`src/rtl/lsu_access_ctrl.sv`:
```
// lsu_access_ctrl: sequences one load/store between the execute stage and a
// 64-bit data memory. It captures the access on start and then runs a
// request/acknowledge handshake with the memory. Upstream is stalled until
// the memory acks or a timeout expires. The block also does byte-lane
// steering for stores and sign/zero extension for loads.
//
// Optional build macro: MISALIGN_TRAP_EN
//   defined   - a naturally misaligned access goes straight to ERR at start
//               and never raises mem_req.
//   undefined - a misaligned access is issued as-is; lanes past 7 are dropped.
//
// state | meaning
// ------+----------------------------------------------------------
// IDLE  | waiting for start; stall follows start combinationally
// REQ   | mem_req held, counting cycles toward TIMEOUT
// DONE  | one-cycle done pulse, start ignored
// ERR   | one-cycle err pulse (timeout or trapped misalignment)

module lsu_access_ctrl #(
    parameter int unsigned TIMEOUT = 16
) (
    input  logic        clk,
    input  logic        reset,
    input  logic        start,
    input  logic        is_store,
    input  logic [1:0]  size,
    input  logic        unsigned_ld,
    input  logic [63:0] addr,
    input  logic [63:0] wdata,
    output logic        mem_req,
    output logic        mem_we,
    output logic [63:0] mem_addr,
    output logic [7:0]  mem_be,
    output logic [63:0] mem_wdata,
    input  logic        mem_ack,
    input  logic [63:0] mem_rdata,
    output logic        stall,
    output logic        done,
    output logic [63:0] rdata,
    output logic        err
);

    typedef enum logic [1:0] {
        S_IDLE = 2'd0,
        S_REQ  = 2'd1,
        S_DONE = 2'd2,
        S_ERR  = 2'd3
    } state_t;

    // Counter value on the last REQ cycle that may still accept an ack.
    localparam logic [7:0] CNT_LAST = 8'(TIMEOUT - 1);

    state_t      state_q, state_d;
    logic [7:0]  cnt_q, cnt_d;

    logic        store_q;
    logic [1:0]  size_q;
    logic        uns_q;
    logic [2:0]  off_q;

    logic        mem_req_q;
    logic        mem_we_q;
    logic [63:0] mem_addr_q;
    logic [7:0]  mem_be_q;
    logic [63:0] mem_wdata_q;
    logic        done_q;
    logic        err_q;
    logic [63:0] rdata_q;

    logic [7:0]  base_be;
    logic [63:0] wmask;
    logic [7:0]  in_be;
    logic [63:0] in_wdata;
    logic        misaligned;
    logic [63:0] rd_shift;
    logic [63:0] ld_ext;

    // Byte enables, store data steering and alignment check for the incoming access.
    always_comb begin
        base_be    = 8'h01;
        wmask      = 64'h0000_0000_0000_00FF;
        misaligned = 1'b0;
        case (size)
            2'b00: begin
                base_be    = 8'h01;
                wmask      = 64'h0000_0000_0000_00FF;
                misaligned = 1'b0;
            end
            2'b01: begin
                base_be    = 8'h03;
                wmask      = 64'h0000_0000_0000_FFFF;
                misaligned = addr[0];
            end
            2'b10: begin
                base_be    = 8'h0F;
                wmask      = 64'h0000_0000_FFFF_FFFF;
                misaligned = (addr[1:0] != 2'b00);
            end
            default: begin
                base_be    = 8'hFF;
                wmask      = 64'hFFFF_FFFF_FFFF_FFFF;
                misaligned = (addr[2:0] != 3'b000);
            end
        endcase
        in_be    = base_be << addr[2:0];
        in_wdata = (wdata & wmask) << {addr[2:0], 3'b000};
    end

    // Right-align the raw doubleword and extend it according to the captured size.
    always_comb begin
        rd_shift = mem_rdata >> {off_q, 3'b000};
        ld_ext   = rd_shift;
        case (size_q)
            2'b00:   ld_ext = uns_q ? {56'd0, rd_shift[7:0]}
                                    : {{56{rd_shift[7]}}, rd_shift[7:0]};
            2'b01:   ld_ext = uns_q ? {48'd0, rd_shift[15:0]}
                                    : {{48{rd_shift[15]}}, rd_shift[15:0]};
            2'b10:   ld_ext = uns_q ? {32'd0, rd_shift[31:0]}
                                    : {{32{rd_shift[31]}}, rd_shift[31:0]};
            default: ld_ext = rd_shift;
        endcase
    end

    // Next-state, wait counter and combinational stall.
    always_comb begin
        state_d = state_q;
        cnt_d   = cnt_q;
        stall   = 1'b0;
        case (state_q)
            S_IDLE: begin
                if (start) begin
                    stall = 1'b1;
                    cnt_d = 8'd0;
`ifdef MISALIGN_TRAP_EN
                    state_d = misaligned ? S_ERR : S_REQ;
`else
                    state_d = S_REQ;
`endif
                end
            end
            S_REQ: begin
                stall = 1'b1;
                cnt_d = cnt_q + 8'd1;
                // An ack on the final counted cycle still completes normally.
                if (mem_ack) begin
                    state_d = S_DONE;
                end else if (cnt_q == CNT_LAST) begin
                    state_d = S_ERR;
                end
            end
            S_DONE:  state_d = S_IDLE;
            S_ERR:   state_d = S_IDLE;
            default: state_d = S_IDLE;
        endcase
    end

    // State register, registered outputs and captured access fields.
    always_ff @(posedge clk) begin
        if (reset) begin
            state_q     <= S_IDLE;
            cnt_q       <= 8'd0;
            store_q     <= 1'b0;
            size_q      <= 2'b00;
            uns_q       <= 1'b0;
            off_q       <= 3'd0;
            mem_req_q   <= 1'b0;
            mem_we_q    <= 1'b0;
            mem_addr_q  <= 64'd0;
            mem_be_q    <= 8'd0;
            mem_wdata_q <= 64'd0;
            done_q      <= 1'b0;
            err_q       <= 1'b0;
            rdata_q     <= 64'd0;
        end else begin
            state_q   <= state_d;
            cnt_q     <= cnt_d;
            mem_req_q <= (state_d == S_REQ);
            done_q    <= (state_d == S_DONE);
            err_q     <= (state_d == S_ERR);
            if (state_q == S_IDLE && state_d == S_REQ) begin
                store_q     <= is_store;
                size_q      <= size;
                uns_q       <= unsigned_ld;
                off_q       <= addr[2:0];
                mem_we_q    <= is_store;
                mem_addr_q  <= {addr[63:3], 3'b000};
                mem_be_q    <= in_be;
                mem_wdata_q <= in_wdata;
            end
            if (state_q == S_REQ && mem_ack && !store_q) begin
                rdata_q <= ld_ext;
            end
        end
    end

    // The misalignment flag only steers the FSM when the trap is built in.
    logic unused_misaligned;
    assign unused_misaligned = misaligned;

    assign mem_req   = mem_req_q;
    assign mem_we    = mem_we_q;
    assign mem_addr  = mem_addr_q;
    assign mem_be    = mem_be_q;
    assign mem_wdata = mem_wdata_q;
    assign done      = done_q;
    assign err       = err_q;
    assign rdata     = rdata_q;

endmodule

```
`config.mk`:
```
export PLATFORM = ihp-sg13g2
export DESIGN_NAME = lsu_access_ctrl
export DESIGN_NICKNAME = d
export VERILOG_FILES = /design/src/rtl/lsu_access_ctrl.sv
export SDC_FILE = /design/constraint.sdc
export NUM_CORES = 1
export LEC_CHECK = 0
export ABC_CLOCK_PERIOD_IN_PS = 2500
export BUFFER_PORTS_ARGS = -buffer_cell sg13g2_buf_2
export CORE_AREA = 20 20 264 194
export CTS_BUF_LIST = sg13g2_buf_8
export CTS_CLUSTER_DIAMETER = 30
export DETAILED_ROUTE_END_ITERATION = 8
export DIE_AREA = 0 0 284 214
export MAX_ROUTING_LAYER = Metal4
export PLACE_DENSITY = 0.88
export SLEW_MARGIN = 0
export SYNTH_ARGS = -nofsm -noshare
export SYNTH_HDL_FRONTEND = slang
export SYNTH_SLANG_ARGS = --single-unit
```
`constraint.sdc`:
```
create_clock -name clk -period 2.5 [get_ports clk]
set_input_delay 0.375 -clock clk [delete_from_list [all_inputs] [get_ports clk]]
set_output_delay 0.375 -clock clk [all_outputs]
set_load 0.01 [all_outputs]
```
==> impl_results.md, run 1 <==
- Sequential fraction of the synthesis area: 0.471
- Core area: about 41000 um2
- Max-fanout violation count: 0
- Layout area overhead: 32.3%
- Row cnt: 45
- Mean Syn Cell Area: 16.3 um2
- Mapped cell area: 22600 um2
- WL/cell: 31.9 um
- Share of cells above drive strength 1: 0.242
- WP data required: 2.66 ns
- Worst reg-to-reg path cell count: 10
- CP Max Fanout: 8
- Die height: 214 um
- Routed Antenna Nets: 0
- Pin count of the biggest net entering global routing: 9
- Critical Path Source Type: flip-flop
- Hold Path Class: in2reg
- Fin cells: about 2100
- Final hold vios: 0
- Yosys cell types: 34
- Slowest stage delay, CP: 0.28 ns
- Largest cells by area after synthesis: dfrbpq_1, nand2_1, a21oi_1
- Slew Limit Headroom: 0.831
- Ports: 405
- Max rail drop VDD: between 10 and 15 mV
- Clock buffer count from CTS: 65
- Cell Pwr Density: 332 nW/um2
- Gr ovfl total: 0
- DRT iter0 DRCs: 891
- Placed cell areas: 27700 um2
- Power, Total: ~9.9 mW
- GPL Wtd Cong: 0.783
- Postcts setup bufs: 0
- Clock Skew: 0.0123 ns
- Multi-input gate area: slightly above 10000 um2
- Max-slew violations: 0
- Vias: 13100
- Critical Path, Cell by Cell: buf_2, buf_1, buf_1, buf_1, buf_1, nor2b_1, a21oi_1, o21ai_1, a221oi_1, a221oi_1
- Top delay family on crit path: buffers and inverters
- Tapcells: 0
- #FFs+latches synth: about 220
- Routed wire length: 68500 um
- Arr. time, crit path: 2.14 ns
- Global-route wire length before repair: 100000 um
- Crit-path slowest cell: dfrbpq_1
- Fin crit period: around 2.0 ns
- Final #Nets: 2302
- Leakage: 926 nW
- Most frequent CP cell: buf_1
- Drt first pass iters: 5
- Clock latency on the worst-skew pair: 0.29 ns
- Clk network pwr share: 0.373
- Critical path depth in cells: 10
- Die area: 60800 um2
- Worst Path Buf+Inv: 5
- Synth area leader: dfrbpq_1
- Buffers on Ports: 401
- DP Cell Count: 2035
- Routed vias/inst: between 6 and 7
- Max_cap viols: 0
- Root buf cell: buf_8
- Final instance area: 29800 um2
- CTS tree: built
- Combinational share of power: 0.120
- Critical path type: reg2reg
- Sw Pwr: approximately 2.1 mW
- Storage element area: between 10000 and 15000 um2
- H-tree levels: 3
- Fmax: between 0.5 and 0.6 GHz
- Starting Density: 0.544
- Ant diodes: 0
- Synth warnings: 1
- Pint: 7.82 mW
- Cell count after synthesis: 1383
- Final worst-path cycle share: 0.793
- Area fraction of the dominant cell type after synthesis: 0.471
- Antenna violations before repair: 0
- Post_cts resized: 0
- Cts hold-fix bufs: 0
- Total clock sinks: 217
- Status: completed
- Drc violations: 0
- Part of the power in registers: 0.506
- DP Wirelength: 56000 um
- Switching part of the total power: 0.210
- RSZ-0062 raised after global routing: no
- Gr usage total: 0.198
- Filler Cell Count: between 1500 and 2000
- Worst slew pin tran: 0.423 ns
- Util after Layout: 0.720
- Hold Path Cell Cnt: 3
- Clk pin slew, worst setup/hold paths: around 0.030 ns
- Setup TNS: 0 ns
- Die X: 284 um
- Vias in the first global route: 13300
- Worst setup EP type: flip-flop
- Setup violators final: 0
- CTS max path bufs: 3
kinds of logic (layout without fill, tap and decap cells):
group,Yosys count,after routing,synth area share
other cells,2,220,0.000644
compound gates,379,379,0.181
mux,94,94,0.0953
buf+inv,202,746,0.0741
flops,217,217,0.471
simple gates,489,489,0.178
layout make-up:
type / count / area share
Inverter: 64 / 0.0118
Multi-Input combinational cell: 962 / 0.343
Clock inverter: 31 / 0.00942
Sequential cell: 217 / 0.356
Clock buffer: 79 / 0.0624
Timing Repair Buffer: 572 / 0.164
Tie cell: 220 / 0.0535
power by group through the flow:
stage                     logic [mW]  registers [mW]  clock network (mW)
after floorplan                0.647            5.06                   0
after global placement          1.11            5.05                   0
after detailed placement        1.14            5.05                   0
after CTS                       1.15            5.01                3.70
after global routing            1.28            5.03                3.87
final                           1.19            5.02                3.70
metrics by stage:
stage	setup slack [ns]	hold WS, ns
finish	0.517	0.250
global route	0.397	0.229
CTS	0.589	0.228
detailed placement	0.594	0.289
global placement	0.656	0.284
floorplan	1.16	0.287
final timing paths:
| path | from | end | slack (ns) |
|---|---|---|---|
| max reg2reg | off_q[1] | rdata[19] | 0.52 |
| min | addr[32] | mem_addr[32] | 0.25 |
| min reg2reg | mem_addr[62] | mem_addr[62] | 0.30 |
| max | off_q[1] | rdata[19] | 0.52 |
flip-flops by register name (all words and copies together) (netlist names):
register and count:
off_q 3, mem_addr 61, mem_be 8, mem_wdata 64
rdata 64, size_q 2, mem_req 1, done 1
state_q 2, cnt_q 8, mem_we 1, err 1
uns_q 1
worst min-delay path: stages:
cell and delay, ns:
buf_2 0.06, nand2_1 0.03, a21oi_1 0.05
Yosys cell counts, drive strengths merged:
master / n
or2: 14
tielo: 1
nand3b: 11
dfrbpq: 217
or3: 3
nor4: 6
nor2b: 25
buf: 138
nand4: 4
a221oi: 77
nand2b: 21
nor2: 73
a22oi: 84
mux2: 72
and2: 51
a21oi: 147
nand2: 229
tiehi: 1
nand3: 26
inv: 64
nor3: 26
a21o: 21
o21ai: 50
mux4: 22
routing by layer:
layer / wire length [um] / track usage / vias to the layer above
Metal1: - / - / 6334
Metal2: 32400 / 0.338 / 6117
Metal3: 31600 / 0.238 / 692
Metal4: 4570 / 0.00730 / 0
Metal5: 0 / - / -
layout by cell type, fill, tap and decap left out, drive strengths merged, types with 22 or more instances in the layout:
cell,instances
a22oi,84
nor2,73
tiehi,217
nor3,26
mux2,72
nand2,229
nand3,26
a21oi,147
buf,651
a221oi,77
o21ai,50
inv,95
and2,51
mux4,22
dfrbpq,217
nor2b,25
(Power assumes the default switching activity.)
==> run 2, diff against run 1 <==
ABC_AREA = 1   (was not set)
ABC_CLOCK_PERIOD_IN_PS = 2100   (was 2500)
CORE_AREA = 20 20 272 200   (was 20 20 264 194)
DIE_AREA = 0 0 292 220   (was 0 0 284 214)
PLACE_DENSITY = 0.87   (was 0.88)
clock period = 2.1 ns   (was 2.5 ns; I/O delays follow)
==> impl_results.md, run 2 <==
- Die X: 292 um
- Power, Total: 11.9 mW
- Final hold vios: 0
- Largest cells by area after synthesis: dfrbpq_1, a21oi_1, o21ai_1
- Cts hold-fix bufs: 0
- Drc violations: 0
- Drt first pass iters: 5
- Critical Path, Cell by Cell: buf_1, buf_1, buf_1, buf_1, nand2_1, o21ai_1, nand2_1, nand2_1, nor2_1, nor3_1, nor2b_1, a21oi_1
- Root buf cell: buf_8
- RSZ-0062 raised after global routing: no
- Commonest non-fill, non-tap cell in the layout: buf_2
- Die area: 64200 um2
- Routed wire length: ~73000 um
- GPL Wtd Cong: between 0.7 and 0.8
- Setup TNS: 0 ns
- Top delay family on crit path: buffers and inverters
- Worst setup EP type: flip-flop
- Post-synth top cells: a21oi_1, nand2_1, o21ai_1
- Tapcells: 0
- Gr ovfl total: 0
- Sw Pwr: approximately 2.6 mW
- Mapped cell area: 24100 um2
- Global-route wire length before repair: between 100000 and 150000 um
- Arr. time, crit path: 1.98 ns
- Die height: approximately 220 um
- Antenna violations before repair: 0
- Core area: 43700 um2
- Most frequent cells in the layout: buf_2, a21oi_1, nand2_1
- CTS max path bufs: 3
- Switching part of the total power: 0.222
- Share of cells above drive strength 1: 0.245
- Ports: roughly 410
- Clock Skew: 0.00728 ns
- H-tree levels: 3
- Fin crit period: 1.82 ns
- Final instance area: approximately 31000 um2
- Clock buffer count from CTS: 59
- Hold_ws: 0.184 ns
- Critical Path Source Type: flip-flop
- Placed cell areas: 29200 um2
- DP Wirelength: roughly 60000 um
- Post_cts resized: 0
- Count leader, synth: a21oi_1
- #FFs+latches synth: 217
- Sequential fraction of the synthesis area: 0.441
- Cell count after synthesis: 1724
- Layout area overhead: 29.3%
- Most frequent CP cell: buf_1
- Final worst-path cycle share: 0.869
- Postcts setup bufs: 0
- Synth warnings: 1
- Buffers on Ports: 401
- Vias: 14700
- Starting Density: 0.552
- Mean Syn Cell Area: between 10 and 15 um2
- Final #Nets: 2665
- Routed vias/inst: about 5.8
- Row cnt: 46
- Hold Path Class: in2reg
- Max-fanout violation count: 0
- Total clock sinks: between 200 and 250
- Setup violators final: 0
- Yosys cell types: 33
- Synth Flop Type: dfrbpq_1
- Cell Pwr Density: 381 nW/um2
- Worst slew pin tran: around 0.34 ns
- Max_cap viols: 0
- Area fraction of the dominant cell type after synthesis: 0.441
- Clock latency on the worst-skew pair: between 0.2 and 0.3 ns
- Gr usage total: 0.198
- DRT iter0 DRCs: 1087
- Leakage: 988 nW
- Synth area leader: dfrbpq_1
- Part of the power in registers: 0.507
- Slew Limit Headroom: 0.864
- CP Max Fanout: 8
- Ant diodes: 0
- Pint: roughly 9.3 mW
- Clk network pwr share: 0.352
- WP data required: 2.26 ns
- WL/cell: 28.9 um
- Fmax: ~0.55 GHz
- Max rail drop VDD: 6.44 mV
- CTS tree: built
- Worst Path Buf+Inv: 4
- Pin count of the biggest net entering global routing: 9
- Vias in the first global route: 14700
- Slowest stage delay, CP: 0.28 ns
- Max-slew violations: 0
- Util after Layout: 0.713
- Combinational share of power: 0.141
- Routed Antenna Nets: 0
- Critical path type: reg2reg
- Status: completed
- Crit-path slowest cell: dfrbpq_1
- Clk pin slew, worst setup/hold paths: 0.03 ns
run 2: changes by cell type after synthesis, moves of 41 or more:
cell      previous run  this run
a21oi_1            147       264
a221oi_1            77         6
and2_1              51         7
inv_1               62       157
mux2_1              70         5
nand3_1             26        81
nor2_1              70       111
o21ai_1             50       223
run 2: final cells by class:
class	instances	area, um2
timing repair buffer	607	5160
clock inverter	29	209
tie	220	1600
clock buffer	77	1820
fill	2067	12500
sequential	217	10600
multi-input combinational	1189	10800
inverter	171	992
run 2: path summary, 6_finish.rpt:
kind | start | endpoint | slack, ns | depth (start not counted)
min reg2reg | mem_wdata[24] | mem_wdata[24] | 0.31 | 2
max | off_q[0] | rdata[20] | 0.28 | 12
max reg2reg | off_q[0] | rdata[20] | 0.28 | 12
min | addr[26] | mem_addr[26] | 0.18 | 3
run 2: worst min-delay path, cell delays in order:
cell,delay [ns]
buf_2,0.06
inv_1,0.03
a21oi_1,0.05
run 2: cell families after synthesis:
kind of cell           count (synthesis)  share of synthesized area
buffers and inverters                316                      0.112
other                                  2                   0.000602
flip-flops                           217                      0.441
AO/OA/AOI/OAI                        556                      0.216
multiplexers                           5                    0.00376
XOR/XNOR                               1                   0.000602
AND/OR/NAND/NOR                      627                      0.227
run 2: per-layer routing:
metal | up-vias | GRT usage | routed length (um)
Metal5 | - | - | 0
Metal4 | 0 | 0.00487 | 4370
Metal3 | 735 | 0.249 | 34800
Metal2 | 6709 | 0.326 | 33300
Metal1 | 7214 | - | -
run 2: metrics by stage:
| step | std cells | setup slack (ns) |
|---|---|---|
| 4_1_cts | 2510 | 0.345 |
| 6_report | 2510 | 0.276 |
| 5_1_grt | 2510 | 0.170 |
| 3_5_place_dp | 2404 | 0.332 |
| 2_1_floorplan | 1942 | 0.981 |
| 3_3_place_gp | 2404 | 0.426 |
run 2: power by group through the flow:
stage          logic [mW]  registers, mW  clock network [mW]
5_1_grt              1.81           6.04                4.39
6_report             1.68           6.02                4.19
3_5_place_dp         1.61           6.07                   0
4_1_cts              1.62           6.02                4.19
2_1_floorplan       0.988           6.08                   0
3_3_place_gp         1.56           6.06                   0
==> run 3, diff against run 2 <==
ABC_AREA = not set   (was 1)
CORE_AREA = 20 20 266 195   (was 20 20 272 200)
DIE_AREA = 0 0 286 215   (was 0 0 292 220)
==> impl_results.md, run 3 (same netlist as run 1, synthesis figures left out) <==
- Critical path type: reg2reg
- Fin worst setup slack: approximately 0.26 ns
- WL/cell: 31.7 um
- Part of the power in registers: 0.515
- Gr usage total: 0.194
- Pin count of the biggest net entering global routing: 9
- Switching part of the total power: 0.209
- Clk network pwr share: 0.362
- Leakage: approximately 940 nW
- Drc violations: 0
- RSZ-0062 raised after global routing: no
- Cell Pwr Density: 388 nW/um2
- Share of cells above drive strength 1: 0.247
- Die area: 61500 um2
- Util after Layout: 0.714
- Clock buffer count from CTS: 60
- Die X: 286 um
- Fin crit period: 1.84 ns
- Post_cts resized: 0
- H-tree levels: 3
- Final hold vios: 0
- Gr ovfl total: 0
- Commonest non-fill, non-tap cell in the layout: buf_2
- Max_cap viols: 0
- Layout area overhead: 32.4%
- Global-route wire length before repair: 99200 um
- Slew Limit Headroom: 0.835
- Worst slew pin tran: 0.415 ns
- Vias: 13100
- Critical Path Source Type: flip-flop
- Max-fanout violation count: 0
- GPL Wtd Cong: 0.740
- Final #Nets: around 2300
- Buffers on Ports: 401
- DRT iter0 DRCs: ~910
- Status: completed
- Ant diodes: 0
- Antenna violations before repair: 0
- Starting Density: 0.540
- Max-slew violations: 0
- Setup TNS: 0 ns
- DP Wirelength: 56200 um
- Routed wire length: 68100 um
- Arr. time, crit path: around 2.0 ns
- CTS max path bufs: 3
- Clk pin slew, worst setup/hold paths: 0.03 ns
- Final worst-path cycle share: 0.876
- Fmax: about 0.54 GHz
- Combinational share of power: 0.123
- Sw Pwr: 2.42 mW
- Postcts setup bufs: 0
- Setup violators final: 0
- Tapcells: 0
- Pint: roughly 9.2 mW
- Vias in the first global route: around 13000
- Worst setup EP type: flip-flop
- Clock Skew: 0.0176 ns
- Most frequent cells in the layout: buf_2, nand2_1, dfrbpq_1, tiehi, buf_1
- WP data required: between 2 and 2.5 ns
- Ports: 405
- CTS tree: built
- CP Max Fanout: 8
- Row cnt: 45
- Drt first pass iters: 5
- Clock latency on the worst-skew pair: 0.30 ns
- Core area: 41800 um2
- Routed vias/inst: between 6 and 7
- DP Worst Slack: 0.334 ns
- Routed Antenna Nets: 0
- Filler Cell Count: 1936
- Hold Path Class: in2reg
- Hold_ws: 0.183 ns
- Root buf cell: buf_8
- Die height: 215 um
- Max rail drop VDD: approximately 11 mV
- Total clock sinks: between 200 and 250
- Cts hold-fix bufs: 0
-- run 3: worst paths after layout --
kind / start / end / slack, ns / cells after the start
worst max-delay path: off_q[1] / rdata[5] / 0.26 / 9
worst min-delay path: addr[25] / mem_addr[25] / 0.18 / 3
worst max register to register: off_q[1] / rdata[5] / 0.26 / 9
worst min register to register: mem_addr[17] / mem_addr[17] / 0.30 / 2
-- run 3: worst max-delay path, stage by stage, from the launching register on --
cell and delay [ns]:
dfrbpq_1 0.30, buf_1 0.23, buf_1 0.22, buf_1 0.22
buf_1 0.26, mux4_1 0.20, and2_1 0.09, a21oi_1 0.06
and2_1 0.10, nor3_1 0.03
-- run 3: stage by stage --
stage / std cells / area, um2 / power [mW]
after floorplan: 1601 / 24100 / 6.80
after global placement: 2043 / 27800 / 7.34
after detailed placement: 2043 / 27800 / 7.39
after CTS: 2149 / 29900 / 11.5
after global routing: 2149 / 29900 / 11.9
final: 2149 / 29900 / 11.6
-- run 3: power by group through the flow --
stage	clock (mW)	sequential, mW	combinational, mW
floorplan	0	6.03	0.770
global placement	0	6.01	1.33
detailed placement	0	6.02	1.37
CTS	4.19	5.97	1.38
global route	4.39	5.98	1.53
finish	4.19	5.97	1.42
-- run 3: final cells by class --
class | count | area, um2 | share of cell area
tie cells | 220 | 1600 | 0.0535
clock buffers | 75 | 1770 | 0.0593
clock inverters | 31 | 258 | 0.00863
repair buffers | 580 | 5010 | 0.168
flip-flops and latches | 217 | 10600 | 0.356
inverters | 64 | 352 | 0.0118
multi-input cells | 962 | 10200 | 0.343
-- run 3: routing by layer --
layer | up-vias | wire length [um] | share of wire | track usage
Metal4 | 0 | 3970 | 0.058 | 0.00686
Metal1 | 6338 | - | - | -
Metal2 | 6095 | 32900 | 0.48 | 0.335
Metal3 | 627 | 31200 | 0.46 | 0.230
Metal5 | - | 0 | 0 | -
